$ cat config.mk
export PLATFORM = ihp-sg13g2
export DESIGN_NAME = glitc_clock_sequencer
export DESIGN_NICKNAME = d
export VERILOG_FILES = /design/src/rtl/glitc_clock_sequencer.sv
export SDC_FILE = /design/constraint.sdc
export NUM_CORES = 1
export LEC_CHECK = 0
export BUFFER_PORTS_ARGS = -buffer_cell sg13g2_buf_4
export CAP_MARGIN = 10
export CORE_MARGIN = 20
export CORE_UTILIZATION = 45
export DETAILED_ROUTE_END_ITERATION = 16
export GPL_TIMING_DRIVEN = 0
export HOLD_SLACK_MARGIN = 0.15
export PLACE_DENSITY_LB_ADDON = 0.25
export SLEW_MARGIN = 40
export SYNTH_ARGS = -nofsm -noshare
export SYNTH_HDL_FRONTEND = slang
export SYNTH_SLANG_ARGS = --single-unit
export TNS_END_PERCENT = 100
$ cat constraint.sdc
create_clock -name user_clk_i -period 2.2 [get_ports user_clk_i]
set_input_delay 0.22 -clock user_clk_i [delete_from_list [all_inputs] [get_ports user_clk_i]]
set_output_delay 0.22 -clock user_clk_i [all_outputs]
set_load 0.01 [all_outputs]
$ cat src/rtl/glitc_clock_sequencer.sv
`default_nettype none
// ============================================================================
// Module   : glitc_clock_sequencer
// Purpose  : Sequences the GLITC sampling-clock MMCM reset, lock wait (with
//            timeout and retry), PLL settle time and datapath reset release.
//            It is driven by the control-register clock select and reset
//            pulse. Lock loss while running restarts the whole sequence.
// Ports    : user_clk_i      - single clock, all logic synchronous to it
//            user_rst_i      - asynchronous active-high reset
//            reset_req_i     - one-cycle restart request
//            clk_control_i   - requested clock configuration
//            mmcm_locked_i   - asynchronous MMCM lock (2-FF synchronized)
//            mmcm_rst_o      - MMCM reset
//            clk_sel_o       - applied clock configuration
//            datapath_rst_o  - datapath reset
//            ready_o         - clocks valid, datapath running
//            timeout_o       - sticky lock-failure flag
//            status_o        - {lock-loss cnt[7:0], 1'b0, retry[3:0], state[2:0]}
// Revision : 1.0 - initial release
// ============================================================================
module glitc_clock_sequencer #(
  parameter int MMCM_RST_CYCLES = 16,
  parameter int LOCK_TIMEOUT    = 65535,
  parameter int SETTLE_CYCLES   = 256,
  parameter int MAX_RETRIES     = 3
) (
  input  logic        user_clk_i,
  input  logic        user_rst_i,
  input  logic        reset_req_i,
  input  logic [2:0]  clk_control_i,
  input  logic        mmcm_locked_i,
  output logic        mmcm_rst_o,
  output logic [2:0]  clk_sel_o,
  output logic        datapath_rst_o,
  output logic        ready_o,
  output logic        timeout_o,
  output logic [15:0] status_o
);

  typedef enum logic [2:0] {
    ST_MMCM_RST  = 3'd0,
    ST_WAIT_LOCK = 3'd1,
    ST_SETTLE    = 3'd2,
    ST_RUN       = 3'd3,
    ST_FAULT     = 3'd4
  } state_t;

  // Terminal counts: each state lasts exactly N cycles since cnt starts at 0.
  localparam logic [15:0] c_rst_last    = 16'(MMCM_RST_CYCLES - 1);
  localparam logic [15:0] c_lock_last   = 16'(LOCK_TIMEOUT - 1);
  localparam logic [15:0] c_settle_last = 16'(SETTLE_CYCLES - 1);
  localparam logic [3:0]  c_max_retries = 4'(MAX_RETRIES);

  state_t      state_q, state_d;
  logic [15:0] cnt_q, cnt_d;
  logic [3:0]  retry_q, retry_d;
  logic [7:0]  loss_q, loss_d;
  logic [2:0]  clk_sel_q, clk_sel_d;
  logic        timeout_q, timeout_d;
  logic [1:0]  sync_q;
  logic        mmcm_rst_q, dp_rst_q, ready_q;

  logic        lock;
  logic        restart;
  logic        attempt_fail;
  logic [3:0]  retry_inc;

  // Two-flop synchronizer for the asynchronous lock input.
  always_ff @(posedge user_clk_i or posedge user_rst_i) begin
    if (user_rst_i) begin
      sync_q <= 2'b00;
    end else begin
      sync_q <= {sync_q[0], mmcm_locked_i};
    end
  end

  assign lock      = sync_q[1];
  assign restart   = reset_req_i | (clk_control_i != clk_sel_q);
  assign retry_inc = retry_q + 4'd1;

  always_comb begin
    state_d      = state_q;
    cnt_d        = cnt_q + 16'd1;
    retry_d      = retry_q;
    loss_d       = loss_q;
    clk_sel_d    = clk_sel_q;
    timeout_d    = timeout_q;
    attempt_fail = 1'b0;

    if (restart) begin
      // Restart beats every state-specific transition, including lock loss.
      state_d   = ST_MMCM_RST;
      clk_sel_d = clk_control_i;
      retry_d   = 4'd0;
      timeout_d = 1'b0;
    end else begin
      case (state_q)
        ST_MMCM_RST: begin
          if (cnt_q == c_rst_last) state_d = ST_WAIT_LOCK;
        end
        ST_WAIT_LOCK: begin
          // Lock is checked first so a lock on the timeout cycle still wins.
          if (lock) begin
            state_d = ST_SETTLE;
          end else if (cnt_q == c_lock_last) begin
            attempt_fail = 1'b1;
          end
        end
        ST_SETTLE: begin
          if (!lock) begin
            attempt_fail = 1'b1;
          end else if (cnt_q == c_settle_last) begin
            state_d = ST_RUN;
            retry_d = 4'd0;
          end
        end
        ST_RUN: begin
          cnt_d = cnt_q;
          if (!lock) begin
            state_d = ST_MMCM_RST;
            loss_d  = (loss_q == 8'hFF) ? loss_q : loss_q + 8'd1;
          end
        end
        ST_FAULT: begin
          cnt_d = cnt_q;
        end
        default: begin
          state_d = ST_MMCM_RST;
        end
      endcase

      if (attempt_fail) begin
        retry_d = retry_inc;
        if (retry_inc == c_max_retries) begin
          state_d   = ST_FAULT;
          timeout_d = 1'b1;
        end else begin
          state_d = ST_MMCM_RST;
        end
      end
    end

    // A restart in MMCM_RST keeps the state but must still restart the count.
    if (restart || (state_d != state_q)) cnt_d = 16'd0;
  end

  always_ff @(posedge user_clk_i or posedge user_rst_i) begin
    if (user_rst_i) begin
      state_q    <= ST_MMCM_RST;
      cnt_q      <= 16'd0;
      retry_q    <= 4'd0;
      loss_q     <= 8'd0;
      clk_sel_q  <= 3'd0;
      timeout_q  <= 1'b0;
      mmcm_rst_q <= 1'b1;
      dp_rst_q   <= 1'b1;
      ready_q    <= 1'b0;
    end else begin
      state_q    <= state_d;
      cnt_q      <= cnt_d;
      retry_q    <= retry_d;
      loss_q     <= loss_d;
      clk_sel_q  <= clk_sel_d;
      timeout_q  <= timeout_d;
      // Outputs decoded from the next state so they change with the state.
      mmcm_rst_q <= (state_d == ST_MMCM_RST) || (state_d == ST_FAULT);
      dp_rst_q   <= (state_d != ST_RUN);
      ready_q    <= (state_d == ST_RUN);
    end
  end

  assign mmcm_rst_o     = mmcm_rst_q;
  assign clk_sel_o      = clk_sel_q;
  assign datapath_rst_o = dp_rst_q;
  assign ready_o        = ready_q;
  assign timeout_o      = timeout_q;
  assign status_o       = {loss_q, 1'b0, retry_q, state_q};

endmodule
`default_nettype wire

==> results.md, run 1 <==
- Synth top cells by count: dfrbpq_1 (40), xor2_1 (17), nand2_1 (15), nor2_1 (13)
- Flops & latches, synth: 40
- CTS buffer count: 9
- Full die area: 16900 µm²
- Setup TNS Final: 0 ns
- Clk sink count: 40
- Crit-path max FO: 8
- DRT iter0 DRCs: 57
- Post-DR vias/cell: 5.79
- CTS Buffer Depth: 2
- Hold Path Origin: sync_q[0]
- Fmax: 532 MHz
- CTS tree: built
- WL/cell: 23.0 µm
- Post-CTS sizing: 0
- Syn. warnings: 1
- Outcome: finished, final reports clean
- Via Count: 1435
- Largest net degree at the start of global routing: 9
- Synth Net Count: 203
- Crit Path Category: flop to flop
- Pins over their fanout limit: 0
- Worst EP required: 2.30 ns
- Vias in the first global route: 1499
- Main synth FF type: dfrbpq_1
- GPL Wtd Cong: 0.509
- Count leader, synth: dfrbpq_1
- Post-synth top area cell: dfrbpq_1
- R2R setup slack: 0.32 ns
- Port-buffer cells: 28
- Unique masters post-synth: 37
- Power Density: 310 nW/µm²
- Top-area cell type share of the netlist area: 53.6%
- H-tree depth: 3
- Total Nets Final: 257
- Num tapcells: 0
- Syn avg cell area: 18.6 µm²
- Fin. max-slew vios: 0
- DIE WIDTH: 130 µm
- Peak VDD IR: 3.34 mV
- Initial antenna violation count: 0
- Mapped Cells: 196
- Starting density of the core: 46.8%
- Root buf cell: buf_4
- Worst Skew: 0.00473 ns
- Post-synthesis sequential area ratio: 53.6%
- Static Leakage: 240 nW
- CP startpoint kind: flop
- Clock transition at path regs: 0.04 ns
- Critical path capture point type: flop
- Global route overflow: 0
- Die extent in y: 130 µm
- Worst Hold Class: flop to flop
- Final HPWL DP: 4300 µm
- Syn-to-layout area delta: 18.7%
- Worst skew pair latency: 0.22 ns
- # fillers: 439
- Fin cells: 248
- Tot GR Track Use: 4.84%
- Post-Place Setup Slack: 0.318 ns
- Ports: 30
- Inst Count DP: 235
- Share of cells above drive strength 1: 25.0%
- Critical path arrival: 1.98 ns
- Routed WL: 5710 µm
- Slew at the pin closest to its max-slew limit: 0.309 ns
- Cts hold-fix bufs: 4
- Max cap viols: 0
- Post-CTS Repair Setup Buffers: 0
- First-pass GRT wire length: 9170 µm
- Row count: 23
- Slew margin rel.: 87.7%
- DRC Markers: 0
- Final setup viols: 0
- Crit path time final: 1.88 ns
- Unrepaired setup endpoints after global routing: false
- Setup WS post-layout: 0.321 ns
- FF-to-FF Start: state_q[1]
- Antenna-violating nets left: 0
- Diodes inserted: 0
- Top cells by area, synth: dfrbpq_1 (54%), xor2_1 (6.8%), xnor2_1 (3.6%)
- Core area: 7800 µm²
- Cell Area, Synth: 3650 µm²
- Pre-antenna DRT Iters: 3
- Worst Setup SP: state_q[1]
- Post-layout util: 55.6%
- Fin crit share: 85.4%
- Final hold viol count: 0
[per-layer routing]
layer / vias up / global-route usage [%] / wire length, µm
Metal4: 0 / 0 / 41
Metal3: 6 / 7.82 / 2470
Metal1: 789 / - / -
Metal2: 640 / 12.1 / 3190
Metal5: - / 0 / 0
[where the power goes]
part	switching (mW)	internal [mW]
clock network	0.155	0.150
logic	0.0238	0.0254
registers	0.00351	0.984
total	0.183	1.16
[per-stage QoR]
| step | total power [mW] | instance area, µm² | hold WS [ns] |
|---|---|---|---|
| 2_1_floorplan | 1.03 | 3650 | 0.184 |
| 3_3_place_gp | 1.04 | 4060 | 0.185 |
| 3_5_place_dp | 1.05 | 4140 | 0.185 |
| 4_1_cts | 1.35 | 4340 | 0.196 |
| 5_1_grt | 1.38 | 4340 | 0.198 |
| 6_report | 1.34 | 4340 | 0.195 |
[path summary, 6_finish.rpt]
path                                  end  cells past startpoint
worst max-delay path            cnt_q[14]                     12
worst min-delay path            sync_q[1]                      0
worst max register to register  cnt_q[14]                     12
worst min register to register  sync_q[1]                      0
max in group asynchronous       loss_q[6]                      4
min in group asynchronous       loss_q[4]                      3
[sequential cells by signal (all words and copies together) (netlist names)]
| name | count |
|---|---|
| cnt_q | 16 |
| ready_o | 1 |
| state_q | 3 |
| datapath_rst_o | 1 |
| sync_q | 2 |
| retry_q | 4 |
| mmcm_rst_o | 1 |
| timeout_o | 1 |
| clk_sel_o | 3 |
| loss_q | 8 |
[kinds of logic after synthesis]
family | count (synthesis) | synth area share, %
mux | 1 | 0.546
simple gates | 93 | 25.1
xor+xnor | 26 | 10.3
buf+inv | 16 | 4.92
flops | 40 | 53.6
compound gates | 19 | 5.31
other cells | 1 | 0.199
[worst max-delay path: stages (launching register included)]
cell and delay [ns]:
dfrbpq_1 0.20, buf_8 0.08, buf_1 0.14, or2_1 0.16, nor4_2 0.14, a21oi_2 0.09
buf_1 0.14, o21ai_1 0.12, mux2_2 0.24, buf_8 0.10, buf_16 0.07, buf_1 0.20
nor2_2 0.09
[cell type report]
cell class | instances | area [µm²] | share of cell area (%)
inverters | 6 | 32.7 | 0.753
clock buffers | 9 | 131 | 3.01
multi-input cells | 139 | 1510 | 34.8
tie cells | 1 | 7.26 | 0.167
flip-flops and latches | 40 | 1960 | 45.2
plain buffers | 10 | 147 | 3.39
repair buffers | 43 | 552 | 12.7
[cell usage in the layout, fill, tap and decap left out, types with 3 or more instances in the layout]
| master | n |
|---|---|
| nor2b_1 | 4 |
| xor2_1 | 17 |
| nand3b_1 | 3 |
| nand4_1 | 3 |
| dfrbpq_1 | 40 |
| and2_1 | 6 |
| a21oi_1 | 10 |
| buf_4 | 37 |
| dlygate4sd3_1 | 4 |
| or4_1 | 3 |
| nand3_1 | 11 |
| nand2_1 | 15 |
| buf_1 | 16 |
| nor2_1 | 13 |
| inv_1 | 6 |
| o21ai_1 | 4 |
| nor2_2 | 11 |
| nand2b_1 | 6 |
| nor4_1 | 4 |
| xnor2_1 | 9 |
No activity file was read; power rests on OpenSTA's default activity.
==> run 2, diff against run 1 <==
Settings changed: BUFFER_PORTS_ARGS -buffer_cell sg13g2_buf_4 to unset, DONT_BUFFER_PORTS set to 1, PLACE_DENSITY set to 0.74, PLACE_DENSITY_LB_ADDON 0.25 to unset.
==> results.md, run 2 (same netlist as run 1, synthesis figures left out) <==
- Antenna-violating nets left: 0 (unchanged)
- Tot GR Track Use: 4.54% (was 4.84%)
- R2r endpoint: cnt_q[7] (was cnt_q[14])
- Most frequent cells in the layout: dfrbpq_1 (40), xor2_1 (17), buf_1 (17) (was dfrbpq_1 (40), buf_4 (37), xor2_1 (17))
- Outcome: finished, final reports clean (unchanged)
- Fin. max-slew vios: 0 (unchanged)
- R2R setup slack: 0.45 ns (was 0.32 ns)
- Slew margin rel.: 87.3% (was 87.7%)
- Worst skew pair latency: 0.22 ns (about the same)
- Finished Cell Area: 3940 µm² (was 4340 µm²)
- Critical-path top delay cell: mux2_2 (unchanged)
- Port-buffer cells: 0 (was 28)
- Initial antenna violation count: 0 (unchanged)
- Share of cells above drive strength 1: 15.4% (was 25.0%)
- Worst EP required: 2.30 ns (about the same)
- Post-CTS sizing: 0 (unchanged)
- Peak VDD IR: 2.58 mV (was 3.34 mV)
- CTS tree: built (unchanged)
- Metal3 routed WL: 2310 µm (was 2470 µm)
- Setup TNS Final: 0 ns (unchanged)
- FF-to-FF path depth: 11 (was 12)
- Largest regs: cnt_q: 16 flops, loss_q: 8 flops, retry_q: 4 flops (unchanged)
- Slew at the pin closest to its max-slew limit: 0.319 ns (was 0.309 ns)
- FF-to-FF Start: state_q[1] (unchanged)
- Metal2 WL: 2980 µm (was 3190 µm)
- Unrepaired setup endpoints after global routing: false (unchanged)
- Area after DPL: 3740 µm² (was 4140 µm²)
- Root buf cell: buf_4 (unchanged)
- Ports: 30 (unchanged)
- Starting density of the core: 46.8% (unchanged)
- Worst hold stages: 0 (unchanged)
- Clock transition at path regs: 0.04 ns (about the same)
- Total Nets Final: 230 (was 257)
- DIE WIDTH: 130 µm (unchanged)
- DRC Markers: 0 (unchanged)
- CP max stage delay: 0.23 ns (was 0.24 ns)
- Core area: 7800 µm² (unchanged)
- Die extent in y: 130 µm (unchanged)
- Pre-antenna DRT Iters: 4 (was 3)
- Full die area: 16900 µm² (unchanged)
- Clk sink count: 40 (unchanged)
- Worst Hold Class: flop to flop (unchanged)
- WHS Endpoint: sync_q[1] (unchanged)
- Largest net degree at the start of global routing: 9 (unchanged)
- Diodes inserted: 0 (unchanged)
- WL/cell: 24.2 µm (was 23.0 µm)
- Syn-to-layout area delta: 7.75% (was 18.7%)
- Final setup viols: 0 (unchanged)
- Fin crit share: 79.7% (was 85.4%)
- Crit Path Category: flop to flop (unchanged)
- Fmax: 571 MHz (was 532 MHz)
- Post-layout util: 50.5% (was 55.6%)
- First-pass GRT wire length: 8520 µm (was 9170 µm)
- Hold Path Origin: sync_q[0] (unchanged)
- CTS buffer count: 9 (unchanged)
- Crit path time final: 1.75 ns (was 1.88 ns)
- Commonest non-fill, non-tap cell in the layout: dfrbpq_1 (unchanged)
- CTS Buffer Depth: 2 (unchanged)
- CP startpoint kind: flop (unchanged)
- Row count: 23 (unchanged)
- Critical path arrival: 1.85 ns (was 1.98 ns)
- Crit-path max FO: 8 (unchanged)
- Power Density: 336 nW/µm² (was 310 nW/µm²)
- Vias in the first global route: 1353 (was 1499)
- Largest Register: cnt_q (unchanged)
- Static Leakage: 259 nW (was 240 nW)
- Critical path capture point type: flop (unchanged)
- Inst Count DP: 208 (was 235)
- Max cap viols: 0 (unchanged)
- Worst Setup SP: state_q[1] (unchanged)
- Fin cells: 221 (was 248)
- Final HPWL DP: 4010 µm (was 4300 µm)
- Num tapcells: 0 (unchanged)
- Pins over their fanout limit: 0 (unchanged)
- Metal4 WL post-DR: 53 µm (was 41 µm)
- Global route overflow: 0 (unchanged)
- Routed WL: 5340 µm (was 5710 µm)
- GPL Wtd Cong: 0.508 (was 0.509)
- Worst Skew: 0.00408 ns (was 0.00473 ns)
- Post-DR vias/cell: 6.06 (was 5.79)
- Largest register FFs: 16 (unchanged)
- DRT iter0 DRCs: 72 (was 57)
- CP cell instances: buf_8 -> buf_1 -> or2_1 -> nor4_2 -> a21oi_2 -> o21ai_1 -> mux2_2 -> buf_8 -> buf_16 -> buf_1 -> nor2_2 (was buf_8 -> buf_1 -> or2_1 -> nor4_2 -> a21oi_2 -> buf_1 -> o21ai_1 -> mux2_2 -> buf_8 -> buf_16 -> buf_1 -> nor2_2)
- H-tree depth: 3 (unchanged)
- Final hold viol count: 0 (unchanged)
- Via Count: 1340 (was 1435)
==> run 2: cell types whose count changed in the layout (fill, tap and decap cells not counted) <==
cell | previous run | this run
buf_4 | 37 | 9
buf_1 | 16 | 17
==> run 2: where the power goes <==
part           internal, mW  switching (mW)  total [mW]
sequential            0.985         0.00439       0.989
combinational        0.0175          0.0203      0.0378
clock                 0.149           0.147       0.297
total                  1.15           0.172        1.32
==> run 2: area by class of cell <==
| cell class | count | area [µm²] |
|---|---|---|
| Fill cell | 444 | 3870 |
| Buffer | 10 | 147 |
| Clock buffer | 9 | 131 |
| Multi-Input combinational cell | 139 | 1510 |
| Timing Repair Buffer | 16 | 152 |
| Sequential cell | 40 | 1960 |
| Inverter | 6 | 32.7 |
| Tie cell | 1 | 7.26 |
==> run 2: worst max path at each step <==
stage | end | slack (ns) | cells after the start
floorplan | cnt_q[2] | 0.89 | 8
global placement | cnt_q[7] | 0.71 | 8
detailed placement | cnt_q[3] | 0.45 | 11
CTS | cnt_q[3] | 0.43 | 11
global route | cnt_q[14] | 0.32 | 11
finish | cnt_q[7] | 0.45 | 11
==> run 2: repair_timing <==
action                                 CTS  global route
setup buffers                            0             0
endpoints found under the hold margin    4             0
hold buffers                             4             0
==> run 2: metrics by stage <==
| step | setup WS [ns] | hold WS, ns | total power, mW |
|---|---|---|---|
| after CTS | 0.427 | 0.197 | 1.34 |
| after floorplan | 0.887 | 0.184 | 1.03 |
| after global placement | 0.714 | 0.186 | 1.03 |
| after global routing | 0.323 | 0.199 | 1.36 |
| final | 0.448 | 0.196 | 1.32 |
| after detailed placement | 0.453 | 0.186 | 1.03 |
==> run 2: worst max-delay path: cells and delay by family (launching register included) <==
family	cells	cell delay [ns]
AOI/OAI and AO/OA	2	0.19
and+or+nand+nor	3	0.39
DFF	1	0.22
muxes	1	0.23
buffers and inverters	5	0.59
==> run 2: metal layers <==
layer / global-route usage (%) / up-vias / share of wire (%)
Metal1: - / 742 / -
Metal2: 12.2 / 586 / 56
Metal3: 6.67 / 12 / 43
Metal4: 0 / 0 / 0.99
Metal5: 0 / - / 0
==> run 3, diff against run 2 <==
Settings changed: PLACE_DENSITY 0.74 to 0.76.
Clock period 2.2 ns to 1.6 ns, I/O delays scaled along.
==> results.md, run 3 (same netlist as run 1, synthesis figures left out) <==
- Tot GR Track Use: 4.63% (was 4.54%)
- Critical Path Most Common Cell: buf_8
- First-pass GRT wire length: 8630 µm (was 8520 µm)
- Largest register FFs: 16 (unchanged)
- Top delay family on crit path: buffers and inverters (unchanged)
- Commonest non-fill, non-tap cell in the layout: dfrbpq_1 (unchanged)
- Total Nets Final: 232 (was 230)
- CP cell instances: buf_8 -> buf_2 -> or2_1 -> nor4_2 -> a21oi_2 -> o21ai_1 -> mux2_2 -> buf_8 -> buf_16 -> buf_4 -> nor2_2 (was buf_8 -> buf_1 -> or2_1 -> nor4_2 -> a21oi_2 -> o21ai_1 -> mux2_2 -> buf_8 -> buf_16 -> buf_1 -> nor2_2)
- Post-Place Setup Slack: -0.131 ns (was 0.453 ns)
- CTS tree: built (unchanged)
- Ports: 30 (unchanged)
- Worst skew pair latency: 0.23 ns (was 0.22 ns)
- Crit path buf inv count: 5 (unchanged)
- Max cap viols: 0 (unchanged)
- Critical path capture point type: flop (unchanged)
- Critical path arrival: 1.63 ns (was 1.85 ns)
- Peak VDD IR: 3.05 mV (was 2.58 mV)
- Setup WS post-layout: 0.0764 ns (was 0.448 ns)
- Final setup viols: 0 (unchanged)
- DIE WIDTH: 130 µm (unchanged)
- Num tapcells: 0 (unchanged)
- GR Layer Usage Metal2: 12.0% (was 12.2%)
- Hold_ws: 0.191 ns (was 0.196 ns)
- Fmax: 656 MHz (was 571 MHz)
- Clk sink count: 40 (unchanged)
- R2R setup slack: 0.08 ns (was 0.45 ns)
- Root buf cell: buf_4 (unchanged)
- Static Leakage: 258 nW (was 259 nW)
- Global route hottest layer: Metal2 (unchanged)
- Clock transition at path regs: 0.04 ns (about the same)
- GR Util Metal4: 0% (unchanged)
- Slew at the pin closest to its max-slew limit: 0.275 ns (was 0.319 ns)
- Fin cells: 223 (was 221)
- Final HPWL DP: 3950 µm (was 4010 µm)
- FF-to-FF path depth: 11 (unchanged)
- CTS Buffer Depth: 2 (unchanged)
- Full die area: 16900 µm² (unchanged)
- Most frequent cells in the layout: dfrbpq_1 (38), xor2_1 (17), buf_1 (15), nand2_1 (15), nor2_1 (13) (was dfrbpq_1 (40), xor2_1 (17), buf_1 (17))
- Post-DR vias/cell: 6.20 (was 6.06)
- R2r endpoint: cnt_q[14] (was cnt_q[7])
- GPL Wtd Cong: 0.498 (was 0.508)
- Crit-path max FO: 8 (unchanged)
- Worst Skew: 0.00385 ns (was 0.00408 ns)
- Core area: 7800 µm² (unchanged)
- H-tree depth: 3 (unchanged)
- Power Density: 460 nW/µm² (was 336 nW/µm²)
- Critical-path top delay cell: mux2_2 (unchanged)
- WL/cell: 24.6 µm (was 24.2 µm)
- Fin crit share: 95.2% (was 79.7%)
- Starting density of the core: 46.8% (unchanged)
- Outcome: finished, final reports clean (unchanged)
- Finished Cell Area: 3980 µm² (was 3940 µm²)
- Final hold viol count: 0 (unchanged)
- Metal3 Track Usage GR: 7.14% (was 6.67%)
- CP startpoint kind: flop (unchanged)
- Routed WL: 5490 µm (was 5340 µm)
- Syn-to-layout area delta: 8.94% (was 7.75%)
- Hold Path Origin: reset_req_i (was sync_q[0])
- Die extent in y: 130 µm (unchanged)
- Largest regs: cnt_q: 16 flops, loss_q: 8 flops, retry_q: 4 flops (unchanged)
- Largest Register: cnt_q (unchanged)
- Largest net degree at the start of global routing: 9 (unchanged)
- Worst hold stages: 3 (was 0)
- Row count: 23 (unchanged)
- Initial antenna violation count: 0 (unchanged)
- Crit Path Category: flop to flop (unchanged)
- Area after DPL: 3730 µm² (was 3740 µm²)
- CTS buffer count: 9 (unchanged)
- Fin. max-slew vios: 0 (unchanged)
- Slew margin rel.: 89.0% (was 87.3%)
- Pre-antenna DRT Iters: 4 (unchanged)
- FF-to-FF Start: state_q[1] (unchanged)
- Vias in the first global route: 1342 (was 1353)
- Antenna-violating nets left: 0 (unchanged)
- WHS Endpoint: loss_q[0] (was sync_q[1])
- Crit path time final: 1.52 ns (was 1.75 ns)
- Global route overflow: 0 (unchanged)
- DRC Markers: 0 (unchanged)
- Worst Hold Class: input pin to flop (was flop to flop)
- CP max stage delay: 0.23 ns (about the same)
- Pins over their fanout limit: 0 (unchanged)
- # fillers: 442 (was 444)
- Via Count: 1382 (was 1340)
- Inst Count DP: 207 (was 208)
- Diodes inserted: 0 (unchanged)
- DRT iter0 DRCs: 123 (was 72)
- Port-buffer cells: 0 (unchanged)
- Worst EP required: 1.71 ns (was 2.30 ns)
- Share of cells above drive strength 1: 17.5% (was 15.4%)
run 3: cell count changes in the layout (fill, tap and decap cells not counted), sizes merged:
cell / before / now
dlygate4sd3: 4 / 5
buf: 31 / 32
run 3: cell type report:
type / count / area [µm²] / area share (%)
clock buffer: 9 / 131 / 3.28
inverter: 6 / 32.7 / 0.820
multi-input combinational: 139 / 1510 / 37.9
buffer: 10 / 147 / 3.69
sequential: 40 / 1960 / 49.3
timing repair buffer: 18 / 192 / 4.83
tie: 1 / 7.26 / 0.182
run 3: worst max path at each step:
stage                      endpoint  depth (start not counted)        from  slack, ns
after CTS                  cnt_q[3]                         10  state_q[2]      0.005
final                     cnt_q[14]                         11  state_q[1]       0.08
after global routing       cnt_q[4]                          9    cnt_q[5]     -0.009
after global placement     cnt_q[7]                          8    cnt_q[5]       0.12
after floorplan            cnt_q[2]                          8    cnt_q[5]       0.29
after detailed placement   cnt_q[3]                         11  state_q[1]      -0.13
run 3: worst register-to-register path: stages, from the launching register on:
cell	delay [ns]
dfrbpq_2	0.21
buf_8	0.08
buf_2	0.11
or2_1	0.14
nor4_2	0.11
a21oi_2	0.10
o21ai_1	0.09
mux2_2	0.23
buf_8	0.09
buf_16	0.07
buf_4	0.10
nor2_2	0.06
run 3: per-stage QoR:
step | TNS [ns] | total power [mW] | util [%]
final | 0 | 1.83 | 51.0
after detailed placement | -1.04 | 1.42 | 47.8
after floorplan | 0 | 1.41 | -
after global routing | -0.0121 | 1.88 | 51.0
after CTS | 0 | 1.84 | 50.7
after global placement | 0 | 1.42 | 46.8
run 3: power breakdown:
group / switching (mW) / internal [mW] / total, mW
clock network: 0.212 / 0.206 / 0.418
registers: 0.00653 / 1.35 / 1.36
logic: 0.0282 / 0.0257 / 0.0539
total: 0.247 / 1.59 / 1.83
run 3: timing repair:
item,4_1_cts,5_1_grt
hold buffers,5,0
endpoints found under the hold margin,5,0
setup endpoints to repair,12,11
resized for setup,4,3
setup buffers,0,2
pin swaps,0,3
run 3: layer usage:
metal   part of all wire (%)  routed length (µm)
Metal2                    56                3100
Metal4                   1.1                  63
Metal3                    42                2320
Metal5                     0                   0
